**config.mk**
```make
export PLATFORM = ihp-sg13g2
export DESIGN_NAME = tug_of_war_field
export DESIGN_NICKNAME = d
export VERILOG_FILES = /design/src/rtl/tug_of_war_field.sv
export SDC_FILE = /design/constraint.sdc
export NUM_CORES = 1
export LEC_CHECK = 0
export BUFFER_PORTS_ARGS = -buffer_cell sg13g2_buf_2
export CAP_MARGIN = 10
export CORE_AREA = 24 24 87 90
export CTS_BUF_LIST = sg13g2_buf_2
export DETAILED_ROUTE_END_ITERATION = 10
export DIE_AREA = 0 0 111 114
export PLACE_DENSITY = 0.79
export SLEW_MARGIN = 15
export SYNTH_ARGS = -nofsm -noshare
export SYNTH_HDL_FRONTEND = slang
export SYNTH_SLANG_ARGS = --single-unit
export TNS_END_PERCENT = 20
```
**constraint.sdc**
```tcl
create_clock -name Clock -period 1.2 [get_ports Clock]
set_input_delay 0.12 -clock Clock [delete_from_list [all_inputs] [get_ports Clock]]
set_output_delay 0.12 -clock Clock [all_outputs]
set_load 0.01 [all_outputs]
```
**src/rtl/tug_of_war_field.sv**
```systemverilog
// Tug-of-war playfield: one position register drives a one-hot row of lights,
// with press edge detection, per-player scoring, timed round restart and match-over.
module tug_of_war_field #(
    parameter int unsigned NUM_LIGHTS  = 9,
    parameter int unsigned SCORE_W     = 3,
    parameter int unsigned MAX_SCORE   = 7,
    parameter int unsigned HOLD_CYCLES = 4
) (
    input  logic                  Clock,
    input  logic                  Reset,
    input  logic                  L,
    input  logic                  R,
    output logic [NUM_LIGHTS-1:0] lights,
    output logic [SCORE_W-1:0]    left_score,
    output logic [SCORE_W-1:0]    right_score,
    output logic [1:0]            winner,
    output logic                  round_over
);

    localparam int unsigned PosW  = $clog2(NUM_LIGHTS);
    localparam int unsigned HoldW = (HOLD_CYCLES > 1) ? $clog2(HOLD_CYCLES) : 1;

    localparam logic [PosW-1:0]    Center   = PosW'((NUM_LIGHTS - 1) / 2);
    localparam logic [PosW-1:0]    LeftEdge = PosW'(NUM_LIGHTS - 1);
    localparam logic [HoldW-1:0]   HoldLast = HoldW'(HOLD_CYCLES - 1);
    localparam logic [SCORE_W-1:0] ScoreMax = SCORE_W'(MAX_SCORE);

    typedef enum logic [1:0] {
        StPlay,
        StResult,
        StMatchOver
    } state_e;

    state_e             state_q, state_d;
    logic [PosW-1:0]    pos_q, pos_d;
    logic [HoldW-1:0]   hold_q, hold_d;
    logic [SCORE_W-1:0] left_q, left_d;
    logic [SCORE_W-1:0] right_q, right_d;
    logic [1:0]         winner_q, winner_d;
    logic               l_prev_q, r_prev_q;

    logic lp, rp, mv_l, mv_r;

    // Edge registers run through reset so a key held across reset is not a press.
    always_ff @(posedge Clock) begin
        l_prev_q <= L;
        r_prev_q <= R;
    end

    assign lp   = L & ~l_prev_q;
    assign rp   = R & ~r_prev_q;
    assign mv_l = lp & ~rp;
    assign mv_r = rp & ~lp;

    always_ff @(posedge Clock) begin
        if (Reset) begin
            state_q  <= StPlay;
            pos_q    <= Center;
            hold_q   <= '0;
            left_q   <= '0;
            right_q  <= '0;
            winner_q <= 2'b00;
        end else begin
            state_q  <= state_d;
            pos_q    <= pos_d;
            hold_q   <= hold_d;
            left_q   <= left_d;
            right_q  <= right_d;
            winner_q <= winner_d;
        end
    end

    always_comb begin
        state_d  = state_q;
        pos_d    = pos_q;
        hold_d   = hold_q;
        left_d   = left_q;
        right_d  = right_q;
        winner_d = winner_q;

        unique case (state_q)
            StPlay: begin
                if (mv_l) begin
                    if (pos_q == LeftEdge) begin
                        state_d  = StResult;
                        winner_d = 2'b10;
                        hold_d   = '0;
                        if (left_q != ScoreMax) begin
                            left_d = left_q + SCORE_W'(1);
                        end
                    end else begin
                        pos_d = pos_q + PosW'(1);
                    end
                end else if (mv_r) begin
                    if (pos_q == '0) begin
                        state_d  = StResult;
                        winner_d = 2'b01;
                        hold_d   = '0;
                        if (right_q != ScoreMax) begin
                            right_d = right_q + SCORE_W'(1);
                        end
                    end else begin
                        pos_d = pos_q - PosW'(1);
                    end
                end
            end

            StResult: begin
                // Exit on the HOLD_CYCLES-th edge spent in this state.
                if (hold_q == HoldLast) begin
                    if ((left_q == ScoreMax) || (right_q == ScoreMax)) begin
                        state_d = StMatchOver;
                    end else begin
                        state_d = StPlay;
                        pos_d   = Center;
                    end
                end else begin
                    hold_d = hold_q + HoldW'(1);
                end
            end

            StMatchOver: begin
                state_d = StMatchOver;
            end

            default: begin
                state_d = StPlay;
                pos_d   = Center;
            end
        endcase
    end

    always_comb begin
        lights = '0;
        unique case (state_q)
            StPlay:      lights = NUM_LIGHTS'(1) << pos_q;
            StResult:    lights = '0;
            StMatchOver: lights = '1;
            default:     lights = '0;
        endcase
    end

    assign left_score  = left_q;
    assign right_score = right_q;
    assign winner      = winner_q;
    assign round_over  = (state_q != StPlay);

endmodule

```
Word level (Yosys, flattened, before mapping)
Index checks and enable logic that the tools add are counted.

word-level totals
  register bits after elaboration = 18
  bits of input ports = 4
  logic and storage cells = 77

operators by class
  $add $sub $neg = 5
  eq/ne operators = 17
  shift operators = 1
  multiplexer cells = 23
  bitwise logic cells = 10
  reduce and logical (&&, ||, !) cells = 13

operator list
  cell                                                  count
  two-way mux 2 bit                                     13
  two-way mux 4 bit                                     6
  != test 3 bit (second input constant)                 7
  one-hot mux 9 bit (2 select lines)                    1
  one-hot mux 4 bit (3 select lines)                    1
  AND reduction 4 bit                                   3
  AND reduction 5 bit                                   2
  << shifter 1 x 4 -> 9 bit (first input constant)      1
  nonzero test 2 bit                                    4
  adder 3 x 1 -> 3 bit (second input constant)          2
  equality test 3 bit (second input constant)           2
  != test 2 bit (second input constant)                 3
  inverter 1 bit                                        6
  one-hot mux 2 bit (3 select lines)                    1
  AND reduction 6 bit                                   1
  adder 4 x 1 -> 4 bit (second input constant)          1
  AND 1 bit                                             4
  equality test 2 bit (second input constant)           2
  equality test 4 bit (second input constant)           1
  logical NOT 4 bit                                     1
  one-hot mux 2 bit (2 select lines)                    1
  subtractor 4 x 1 -> 4 bit (second input constant)     1
  adder 2 x 1 -> 2 bit (second input constant)          1
  equality test 2 x 1 -> 1 bit (second input constant)  1
  other kinds (3)                                       3

Longest topological paths before layout
Gate-level depths: netlist (run 1).

  depth in word-level cells = 7
  depth in mapped cells = 6
  depth with buffers taken out = 5

Worst setup path before layout (run 1)
No wires, ideal clock.

  path type = register to register
  start = reg state_q[0]
  end = reg hold_q[1]
  arrival time = 0.888 ns
  data required time = 1.062 ns
  setup slack = 0.174 ns
  stages on the path, launching flop included = 7
  path buffers = 1
  clock period less this slack = 1.026 ns
  path through = dfrbpq_1 > buf_16 > nor2_2 > nand2_2 > nor3_2 > a22oi_1 > a221oi_1

on the way
  longest elaborated chain between the ends = 3
  elaborated cells on any way between the ends = 9
  classes of those cells = eq/ne: 5; mux: 1; reduce/logical: 3

ends and longest elaborated chain
  element                                                                   line  source
  start, declared                                                           34    state_e state_q, state_d;
  start signal, assigned                                                    57    state_q <= StPlay;
  start signal, assigned                                                    64    state_q <= state_d;
  equality test 2 x 1 -> 1 bit / logical NOT 2 bit (equally long branches)  81    unique case (state_q)
  != test 2 bit (no source line) (tied with other cells)                    --
  AND reduction 5 bit (no source line)                                      --
  end signal, assigned                                                      66    hold_q <= hold_d;
  end, declared                                                             36    logic [HoldW-1:0] hold_q, hold_d;

Several ways; a longest one is shown, not always the timed one.
A chain may end at the register's enable or synchronous reset.

Worst setup path in the final report (run 1)
  start = reg pos_q[2]
  end = reg winner_q[1], in the netlist winner[1]

on the way
  longest elaborated chain between the ends = 3
  elaborated cells on any way between the ends = 5
  classes of those cells = eq/ne: 2; reduce/logical: 3

ends and longest elaborated chain
  element                                                                               line    source
  start, declared                                                                       35      logic [PosW-1:0] pos_q, pos_d;
  start signal, assigned                                                                58      pos_q <= Center;
  start signal, assigned                                                                65      pos_q <= pos_d;
  equality test 4 bit / logical NOT 4 bit (equally long branches)                       84, 95
  != test 2 x 1 -> 1 bit (no source line) / nonzero test 2 bit (equally long branches)  --
  AND reduction 4 bit (no source line) *                                                --
  end signal, assigned                                                                  69      winner_q <= winner_d;
  end, declared                                                                         39      logic [1:0] winner_q, winner_d;

Mark *: on every way between the ends. The rest lies on a longest branch, timed or not.

==> results of run 1 <==
[metal layers]
metal	vias up	part of all wire [%]
Metal5	-	0
Metal4	0	3.9
Metal3	37	42
Metal2	546	54
Metal1	625	-
[critical path: cells and delay by family (launching register included)]
kind | cells | cell delay [ps]
and+or+nand+nor | 3 | 450
DFF | 1 | 240
AOI/OAI and AO/OA | 2 | 200
buffers and inverters | 1 | 120
[sequential cells by signal, indices dropped and copies added (netlist names)]
name	flops
right_score	3
state_q	2
l_prev_q	1
hold_q	2
pos_q	4
r_prev_q	1
winner	2
left_score	3
[how the worst min path moves through the flow]
stage                     start                to  cells past startpoint
after floorplan               L  l_prev_q$_DFF_P_                      0
after global placement        R  r_prev_q$_DFF_P_                      1
after detailed placement      R  r_prev_q$_DFF_P_                      1
after CTS                     R  r_prev_q$_DFF_P_                      1
after global routing          L  l_prev_q$_DFF_P_                      1
final                         L  l_prev_q$_DFF_P_                      1
[Yosys cell counts, types with 4 or more instances]
| library cell | number |
|---|---|
| nand3_1 | 10 |
| nor2_1 | 19 |
| o21ai_1 | 12 |
| nand2_1 | 13 |
| inv_1 | 9 |
| nor3_1 | 5 |
| nor4_1 | 4 |
| dfrbpq_1 | 18 |
| nor3_2 | 4 |
| a21oi_1 | 18 |
[stage by stage]
stage,setup TNS [ps],cell area (um^2),setup slack [ps],total power (uW),hold slack [ps]
4_1_cts,0,2524,53.67,1342,15.44
5_1_grt,-34.04,2571,-22.09,1411,1.893
6_report,0,2571,51.52,1346,32.09
2_1_floorplan,0,2263,173.7,1041,152.2
3_3_place_gp,0,2468,111.5,1115,221.4
3_5_place_dp,0,2468,82.15,1121,223.3
[kinds of logic after synthesis]
logic type | after synthesis | synth area share (%)
buffers and inverters | 14 | 5.853
AOI/OAI and AO/OA | 35 | 15.69
other | 1 | 0.3393
DFF | 18 | 41.22
xor gates and xnor gates | 3 | 2.036
and+or+nand+nor | 78 | 34.86
[repair_timing]
action                                  4_1_cts  5_1_grt
hold buffers                                  0        1
endpoints found under the setup margin        0        6
resized for setup                             0        1
endpoints found under the hold margin         0        1
setup buffers                                 0        4
[cell type report]
| cell class | count | area [um^2] |
|---|---|---|
| repair buffers | 36 | 328.4 |
| fillers | 195 | 1232 |
| clock buffers | 5 | 45.36 |
| flip-flops and latches | 18 | 881.8 |
| multi-input cells | 116 | 1125 |
| tie cells | 18 | 130.6 |
| inverters | 9 | 48.99 |
| clock inverters | 2 | 10.89 |
[where the power goes]
| part | internal [uW] | switching [uW] |
|---|---|---|
| Combinational | 106 | 153 |
| Clock | 87.8 | 137 |
| Sequential | 841 | 20.4 |
==> impl_metrics.py, run 1 <==
metrics = {
    "sta": {
        "rsz0062_at_grt": "true",
        "drv_fanout": 0,
        "hold_violations": 0,
        "final_max_slew_viol_count": 0,
        "setup_viol": 0,
        "worstMarginPinSlew_ps": 197.3,
        "fin_crit_ps": 1148,
        "relSlewSlack_pct": 92.13,
        "finClkSkew_ps": 11.29,
        "fin_crit_sh_pct": 95.71,
        "max_freq_mhz": 870.7,
    },
    "route": {
        "vias": 1208,
        "drt-vias-per-instance": 5.922,
        "wl_metal2_um": 2357,
        "metal3_length_um": 1858,
        "first_pass_iters": 4,
        "wire_per_inst_um": 21.51,
        "wl_metal4_um": 173,
        "drc": 0,
        "drt-total-wl_um": 4389,
        "first_iter_violations": 130,
        "ant_nets": 0,
    },
    "die": {
        "die_x_um": 111,
        "initial_core_util_pct": 56.25,
        "n_tap_cell": 0,
        "std_cell_rows": 16,
        "die_area_um2": 12650,
        "pin_count": 22,
        "core_area_um2": 3803,
        "dieHeight_um": 114,
    },
    "status": {
        "status": "finished clean",
    },
    "global_routing": {
        "grt_pass1_vias": 1147,
        "grt_use_metal3_pct": 7.360,
        "grt.total_usage_pct": 5.144,
        "grt.busiest_layer": "Metal2",
        "grt_overflow": 0,
        "gr-usage-metal2_pct": 14.15,
        "antenna_found_initial": 0,
        "grt_max_degree": 9,
        "grt_pass1_wl_um": 7070,
        "metal4_usage_pct": 0,
    },
    "cts": {
        "insertion_delay_ps": 200,
        "htreeDepth": 2,
        "root_buffer": "buf_2",
        "numCtsBuffers": 5,
        "cts.sinks": 18,
        "clk_pin_slew_ps": 70,
        "cts.path.max_buffers": 2,
        "cts_tree": "done",
    },
    "critical_path": {
        "crit_path_cell_trace": "nor3_2, nand2_2, buf_2, nor4_1, o21ai_1, a21oi_1",
        "worstPathArrival_ps": 1210,
        "slowest_stage": "dfrbpq_1",
        "required_ps": 1260,
        "rr_startpoint": "pos_q[2]$_SDFFE_PP1P_",
        "worstSetupStartpointType": "register",
        "crit_end": "winner[1]$_SDFFE_PP0P_",
        "cp_max_fo": 6,
        "r2r_slack_ps": 50,
        "crit_start": "pos_q[2]$_SDFFE_PP1P_",
        "r2r_cells": 6,
        "critical_path_class": "reg2reg",
        "r2r-end": "winner[1]$_SDFFE_PP0P_",
        "cpPeakStageDelay_ps": 240,
        "endpoint_kind": "register",
    },
    "logic_synthesis": {
        "syn_area_um2": 2139,
        "ys_types": 33,
        "synth_seq_cells": 18,
        "synth_cells": 149,
        "synth_top_area_cell": "dfrbpq_1",
        "ys_seq_area_share_pct": 41.22,
        "synth_top_area_share_pct": 41.22,
        "synthFlopType": "dfrbpq_1",
        "synthTopCellsByArea": "dfrbpq_1 (41%), a21oi_1 (7.6%), nor2_1 (6.4%)",
        "yosysWarnings": 1,
        "synth.avg_cell_area_um2": 14.36,
    },
    "placement": {
        "gp_congestion": 0.5094,
        "dp_hpwl_um": 3397,
        "dp.cells": 192,
        "portBuffers": 21,
    },
    "flow_run": {
        "drv_cap": 0,
    },
    "layout": {
        "layout_common_cells": "buf_2 (28), nor2_1 (19), a21oi_1 (18), dfrbpq_1 (18), tiehi (18)",
        "drive_gt1_share_pct": 20.10,
        "post-route-util_pct": 67.61,
        "final_common_cell": "buf_2",
        "diodes": 0,
        "fin_cells": 204,
        "area_delta_synth_final_pct": 20.19,
        "final_nets": 208,
    },
    "worst_hold_path": {
        "hp-class": "in2reg",
    },
    "power_and_ir_drop": {
        "vdd_drop_max_uv": 9369,
        "p_leak_uw": 0.08813,
        "power_density_nw_per_um2": 523.7,
    },
}
No activity file was read; power rests on OpenSTA's default activity.
==> run 2: changes to the inputs <==
- clock period: 1.2 -> 1.5 ns (I/O delays scaled with it)
==> run 2 against run 1 <==
Net effect: critical path depth shrank 1; first-iteration DRC count shrank 1.5%; sequential cell count is the same; non-clock buffer count shrank 9; clock power shrank 21%; sequential share of layout area grew 1.3 points; combinational power shrank 28%; via count shrank 1.2%; core utilization shrank 2.5 points; global-route usage shrank 0.28 points; critical path type unchanged; largest power group unchanged.
==> impl_metrics.py, run 2 (synthesized netlist as in run 1, its figures left out) <==
metrics = {
    "cts": {
        "postCtsSetupBuffers": 0,
        "ctsResizeCount": 0,
        "insertion_delay_ps": 190,
        "cts.path.max_buffers": 2,
        "cts_tree": "done",
        "postCtsHoldBufs": 0,
        "cts.sinks": 18,
        "root_buffer": "buf_2",
        "clk_pin_slew_ps": 60,
        "numCtsBuffers": 5,
        "htreeDepth": 2,
    },
    "layout": {
        "largest_reg_flops": 4,
        "final_common_cell": "buf_2",
        "regMostFlops": "pos_q",
        "fillCellCount": 216,
        "area_delta_synth_final_pct": 15.78,
        "final_nets": 199,
        "layout_common_cells": "buf_2 (26), nor2_1 (19), a21oi_1 (18), dfrbpq_1 (18), tiehi (18)",
        "diodes": 0,
        "fin_area_um2": 2477,
        "fin_cells": 195,
        "drive_gt1_share_pct": 19.49,
    },
    "worst_hold_path": {
        "hp-class": "in2reg",
    },
    "route": {
        "drt-vias-per-instance": 6.118,
        "drt-total-wl_um": 4122,
        "drc": 0,
        "ant_nets": 0,
        "first_pass_iters": 4,
        "vias": 1193,
        "first_iter_violations": 128,
        "wire_per_inst_um": 21.14,
    },
    "global_routing": {
        "grt_max_degree": 9,
        "grt.total_usage_pct": 4.864,
        "antenna_found_initial": 0,
        "grt_pass1_wl_um": 6768,
        "grt_overflow": 0,
        "grt_pass1_vias": 1127,
    },
    "flow_run": {
        "drv_cap": 0,
    },
    "placement": {
        "place_ws_ps": 247.4,
        "gp_congestion": 0.5113,
        "dpl-instance-area_um2": 2420,
        "dp_hpwl_um": 3250,
        "portBuffers": 21,
        "dp.cells": 188,
    },
    "critical_path": {
        "critPathMostFrequentCell": "nor3_2",
        "slowest_stage": "dfrbpq_1",
        "cp_max_fo": 7,
        "worstSetupStartpointType": "register",
        "crit_path_cell_trace": "nor3_2, nand2_2, nor3_2, a22oi_1, a221oi_1",
        "cpPeakStageDelay_ps": 250,
        "endpoint_kind": "register",
        "worstPathArrival_ps": 1290,
        "critical_path_class": "reg2reg",
        "required_ps": 1560,
    },
    "power_and_ir_drop": {
        "p_seq_share_pct": 65.6,
        "vdd_drop_max_uv": 3181,
        "switching_share_pct": 22.69,
        "p_clk_share_pct": 16.8,
        "power_frac_comb_pct": 17.6,
        "internal_power_uw": 817.8,
        "power_density_nw_per_um2": 427.2,
        "p_leak_uw": 0.09003,
        "p_sw_uw": 240.1,
    },
    "sta": {
        "rsz0062_at_grt": "false",
        "fin_tns_setup_ps": 0,
        "fin_crit_sh_pct": 82.08,
        "max_freq_mhz": 812.2,
        "worstMarginPinSlew_ps": 322.0,
        "hold_violations": 0,
        "setup_slack_ps": 268.8,
        "final_max_slew_viol_count": 0,
        "drv_fanout": 0,
        "fin_crit_ps": 1231,
        "setup_viol": 0,
        "relSlewSlack_pct": 87.16,
        "finClkSkew_ps": 6.398,
    },
    "die": {
        "die_area_um2": 12650,
        "n_tap_cell": 0,
        "std_cell_rows": 16,
        "pin_count": 22,
        "die_x_um": 111,
        "initial_core_util_pct": 56.25,
        "dieHeight_um": 114,
        "core_area_um2": 3803,
    },
    "status": {
        "status": "finished clean",
    },
}
run 2: changes by cell type in the layout (fill, tap and decap cells not counted), sizes merged:
cell	delta
buf	-8
dlygate4sd3	-1
run 2: layout make-up:
cell class | count | area, um^2 | area share (%)
multi-input cells | 116 | 1125 | 45.42
flip-flops and latches | 18 | 881.8 | 35.60
repair buffers | 27 | 234.1 | 9.451
tie cells | 18 | 130.6 | 5.275
inverters | 9 | 48.99 | 1.978
clock buffers | 5 | 45.36 | 1.831
clock inverters | 2 | 10.89 | 0.4396
run 2: through the flow:
stage / util [%] / total power (uW) / hold WS, ps
6_report: 65.12 / 1058 / 52.01
5_1_grt: 65.12 / 1113 / 25.69
4_1_cts: 65.12 / 1061 / 45.67
3_5_place_dp: 63.64 / 887.8 / 252.1
3_3_place_gp: 63.64 / 882.7 / 252.2
2_1_floorplan: - / 832.9 / 182.2
run 2: power by group through the flow:
stage / logic [uW] / clock network, uW / registers, uW
2_1_floorplan: 134 / 0 / 699
3_3_place_gp: 179 / 0 / 703
3_5_place_dp: 184 / 0 / 704
4_1_cts: 185 / 183 / 693
5_1_grt: 209 / 209 / 695
6_report: 186 / 178 / 694
run 2: path summary, 6_finish.rpt:
check	end	depth (start not counted)	startpoint	slack (ps)
setup reg to reg	hold_q[1]$_SDFFE_PP0P_	5	pos_q[0]$_SDFFE_PP0P_	270
setup / recovery	hold_q[1]$_SDFFE_PP0P_	5	pos_q[0]$_SDFFE_PP0P_	270
hold / removal	r_prev_q$_DFF_P_	1	R	50
hold reg to reg	right_score[2]$_SDFFE_PP0P_	2	right_score[2]$_SDFFE_PP0P_	310
run 2: worst max-delay path, delay by kind of cell, from the launching register on:
family,cells,cell delay [ps]
and+or+nand+nor,3,570
AOI/OAI and AO/OA,2,290
DFF,1,250
run 2: routing by layer:
layer   wire length (um)  global-route usage [%]  vias to the layer above
Metal3              1823                   7.218                       41
Metal2              2150                   13.04                      546
Metal1                 -                       -                      606
Metal4               149                       0                        0
Metal5                 0                       0                        -
==> run 3: changes to the inputs <==
- ABC_AREA: not set -> 1
- CORE_AREA: 24 24 87 90 -> not set
- CORE_MARGIN: not set -> 24
- CORE_UTILIZATION: not set -> 52
- DIE_AREA: 0 0 111 114 -> not set
- clock period: 1.5 -> 1.1 ns (I/O delays scaled with it)
==> run 3 against run 2 <==
Net effect: clock skew increased by 3.7 ps; total power increased by 41%; largest cell class unchanged; largest power group unchanged; critical path type is now reg2out; non-clock buffer count up 9.
==> impl_metrics.py, run 3 <==
metrics = {
    "sta": {
        "final_max_slew_viol_count": 0,
        "fin_crit_ps": 1084,
        "finClkSkew_ps": 10.08,
        "hold_slack_ps": 114.2,
        "drv_fanout": 0,
        "setup_viol": 0,
        "worstMarginPinSlew_ps": 169.8,
        "relSlewSlack_pct": 93.23,
        "hold_violations": 0,
        "max_freq_mhz": 922.3,
        "rsz0062_at_grt": "true",
        "fin_crit_sh_pct": 98.56,
        "setup_slack_ps": 15.81,
    },
    "layout": {
        "diodes": 0,
        "final_common_cell": "buf_2",
        "area_delta_synth_final_pct": 24.78,
        "final_nets": 224,
        "layout_common_cells": "buf_2 (28), nand2_1 (26), inv_1 (25), tiehi (18)",
        "drive_gt1_share_pct": 30.45,
        "regMostFlops": "pos_q",
        "fin_cells": 220,
        "fin_area_um2": 2613,
        "largest_reg_flops": 4,
    },
    "route": {
        "drt-vias-per-instance": 5.295,
        "first_iter_violations": 152,
        "wl_metal4_um": 264,
        "ant_nets": 0,
        "metal3_length_um": 1695,
        "vias": 1165,
        "drc": 0,
        "wire_per_inst_um": 19.09,
        "wl_metal2_um": 2239,
        "first_pass_iters": 4,
        "drt-total-wl_um": 4199,
    },
    "cts": {
        "cts.sinks": 18,
        "insertion_delay_ps": 190,
        "cts.path.max_buffers": 2,
        "cts_tree": "done",
        "htreeDepth": 2,
        "root_buffer": "buf_2",
        "clk_pin_slew_ps": 60,
        "numCtsBuffers": 5,
    },
    "logic_synthesis": {
        "synth_seq_cells": 18,
        "synth.avg_cell_area_um2": 13.01,
        "synth_top_area_share_pct": 42.11,
        "ys_top_cells_by_count": "nand2_1 (28), inv_1 (23), dfrbpq_1 (18)",
        "synthTopCellsByArea": "dfrbpq_1 (42%), nand2_1 (9.7%), a21oi_1 (6.1%)",
        "syn_area_um2": 2094,
        "synth_top_area_cell": "dfrbpq_1",
        "synth_cells": 161,
        "yosysMostFrequentCell": "nand2_1",
        "synthFlopType": "dfrbpq_1",
        "ys_seq_area_share_pct": 42.11,
        "ys_types": 21,
        "yosysWarnings": 1,
    },
    "global_routing": {
        "grt.total_usage_pct": 4.941,
        "grt_overflow": 0,
        "grt_max_degree": 9,
        "antenna_found_initial": 0,
        "grt_pass1_wl_um": 6580,
        "grt_pass1_vias": 1090,
    },
    "placement": {
        "dpl-instance-area_um2": 2437,
        "dp.cells": 203,
        "place_ws_ps": 49.48,
        "dp_hpwl_um": 3300,
        "portBuffers": 21,
        "gp_congestion": 0.5243,
    },
    "die": {
        "pin_count": 22,
        "dieHeight_um": 111.5,
        "die_area_um2": 12420,
        "die_x_um": 111.5,
        "std_cell_rows": 16,
        "initial_core_util_pct": 54.64,
        "core_area_um2": 3832,
        "n_tap_cell": 0,
    },
    "worst_hold_path": {
        "hp-class": "in2reg",
    },
    "critical_path": {
        "endpoint_kind": "primary output",
        "critical_path_class": "reg2out",
        "worstSetupStartpointType": "register",
        "required_ps": 990,
        "cp_max_fo": 6,
        "worstPathArrival_ps": 970,
    },
    "power_and_ir_drop": {
        "power_uw": 1493,
        "p_leak_uw": 0.08784,
        "power_density_nw_per_um2": 571.4,
        "vdd_drop_max_uv": 3091,
    },
    "flow_run": {
        "drv_cap": 0,
    },
    "status": {
        "status": "finished clean",
    },
}
## run 3: cells by family after synthesis
logic type / count (synthesis) / share of synthesized area, %
buffers and inverters: 30 / 8.925
XOR/XNOR: 1 / 0.6932
other: 1 / 0.3466
AND/OR/NAND/NOR: 87 / 37.09
AO/OA/AOI/OAI: 24 / 10.83
flip-flops: 18 / 42.11
## run 3: worst max-delay path: stages (launching register included)
cell,delay (ps)
dfrbpq_2,210
nor2_2,90
inv_4,50
nor2_2,110
nand2_2,90
o21ai_1,110
buf_2,110
## run 3: area by class of cell
type / instances / area [um^2]
Clock inverter: 2 / 10.89
Timing Repair Buffer: 36 / 321.1
Sequential cell: 18 / 889.1
Inverter: 29 / 179.6
Multi-Input combinational cell: 112 / 1036
Clock buffer: 5 / 45.36
Tie cell: 18 / 130.6
Fill cell: 211 / 1219
## run 3: worst paths after layout
check / depth (start not counted) / end / from / slack (ps)
worst max-delay path: 6 / lights[5] / state_q[1]$_SDFFE_PP0P_ / 20
worst min-delay path: 3 / pos_q[2]$_SDFFE_PP1P_ / Reset / 110
worst min register to register: 2 / winner[1]$_SDFFE_PP0P_ / winner[1]$_SDFFE_PP0P_ / 310
worst max register to register: 10 / pos_q[0]$_SDFFE_PP0P_ / r_prev_q$_DFF_P_ / 70
## run 3: stage by stage
step,setup TNS [ps],util (%)
6_report,0,68.18
5_1_grt,-879.0,68.18
4_1_cts,0,66.52
3_5_place_dp,0,63.59
3_3_place_gp,0,63.59
2_1_floorplan,0,-
## run 3: metal layers
| metal | vias to the layer above | share of wire (%) | GRT usage (%) |
|---|---|---|---|
| Metal5 | - | 0 | 0 |
| Metal4 | 0 | 6.3 | 0 |
| Metal3 | 48 | 40 | 7.336 |
| Metal2 | 503 | 53 | 13.15 |
| Metal1 | 614 | - | - |
## run 3: what timing repair did
action | 4_1_cts | 5_1_grt
setup buffers | 3 | 5
hold buffers | 1 | 1
endpoints found under the setup margin | 8 | 19
hold endpoints to repair | 1 | 1
pin swaps | 2 | 4
gates resized for setup | 7 | 4
## run 3: power by group
part	total (uW)	switching, uW	internal [uW]
clock network	240	144	95.7
registers	954	29.9	924
logic	300	180	119
total	1490	354	1140
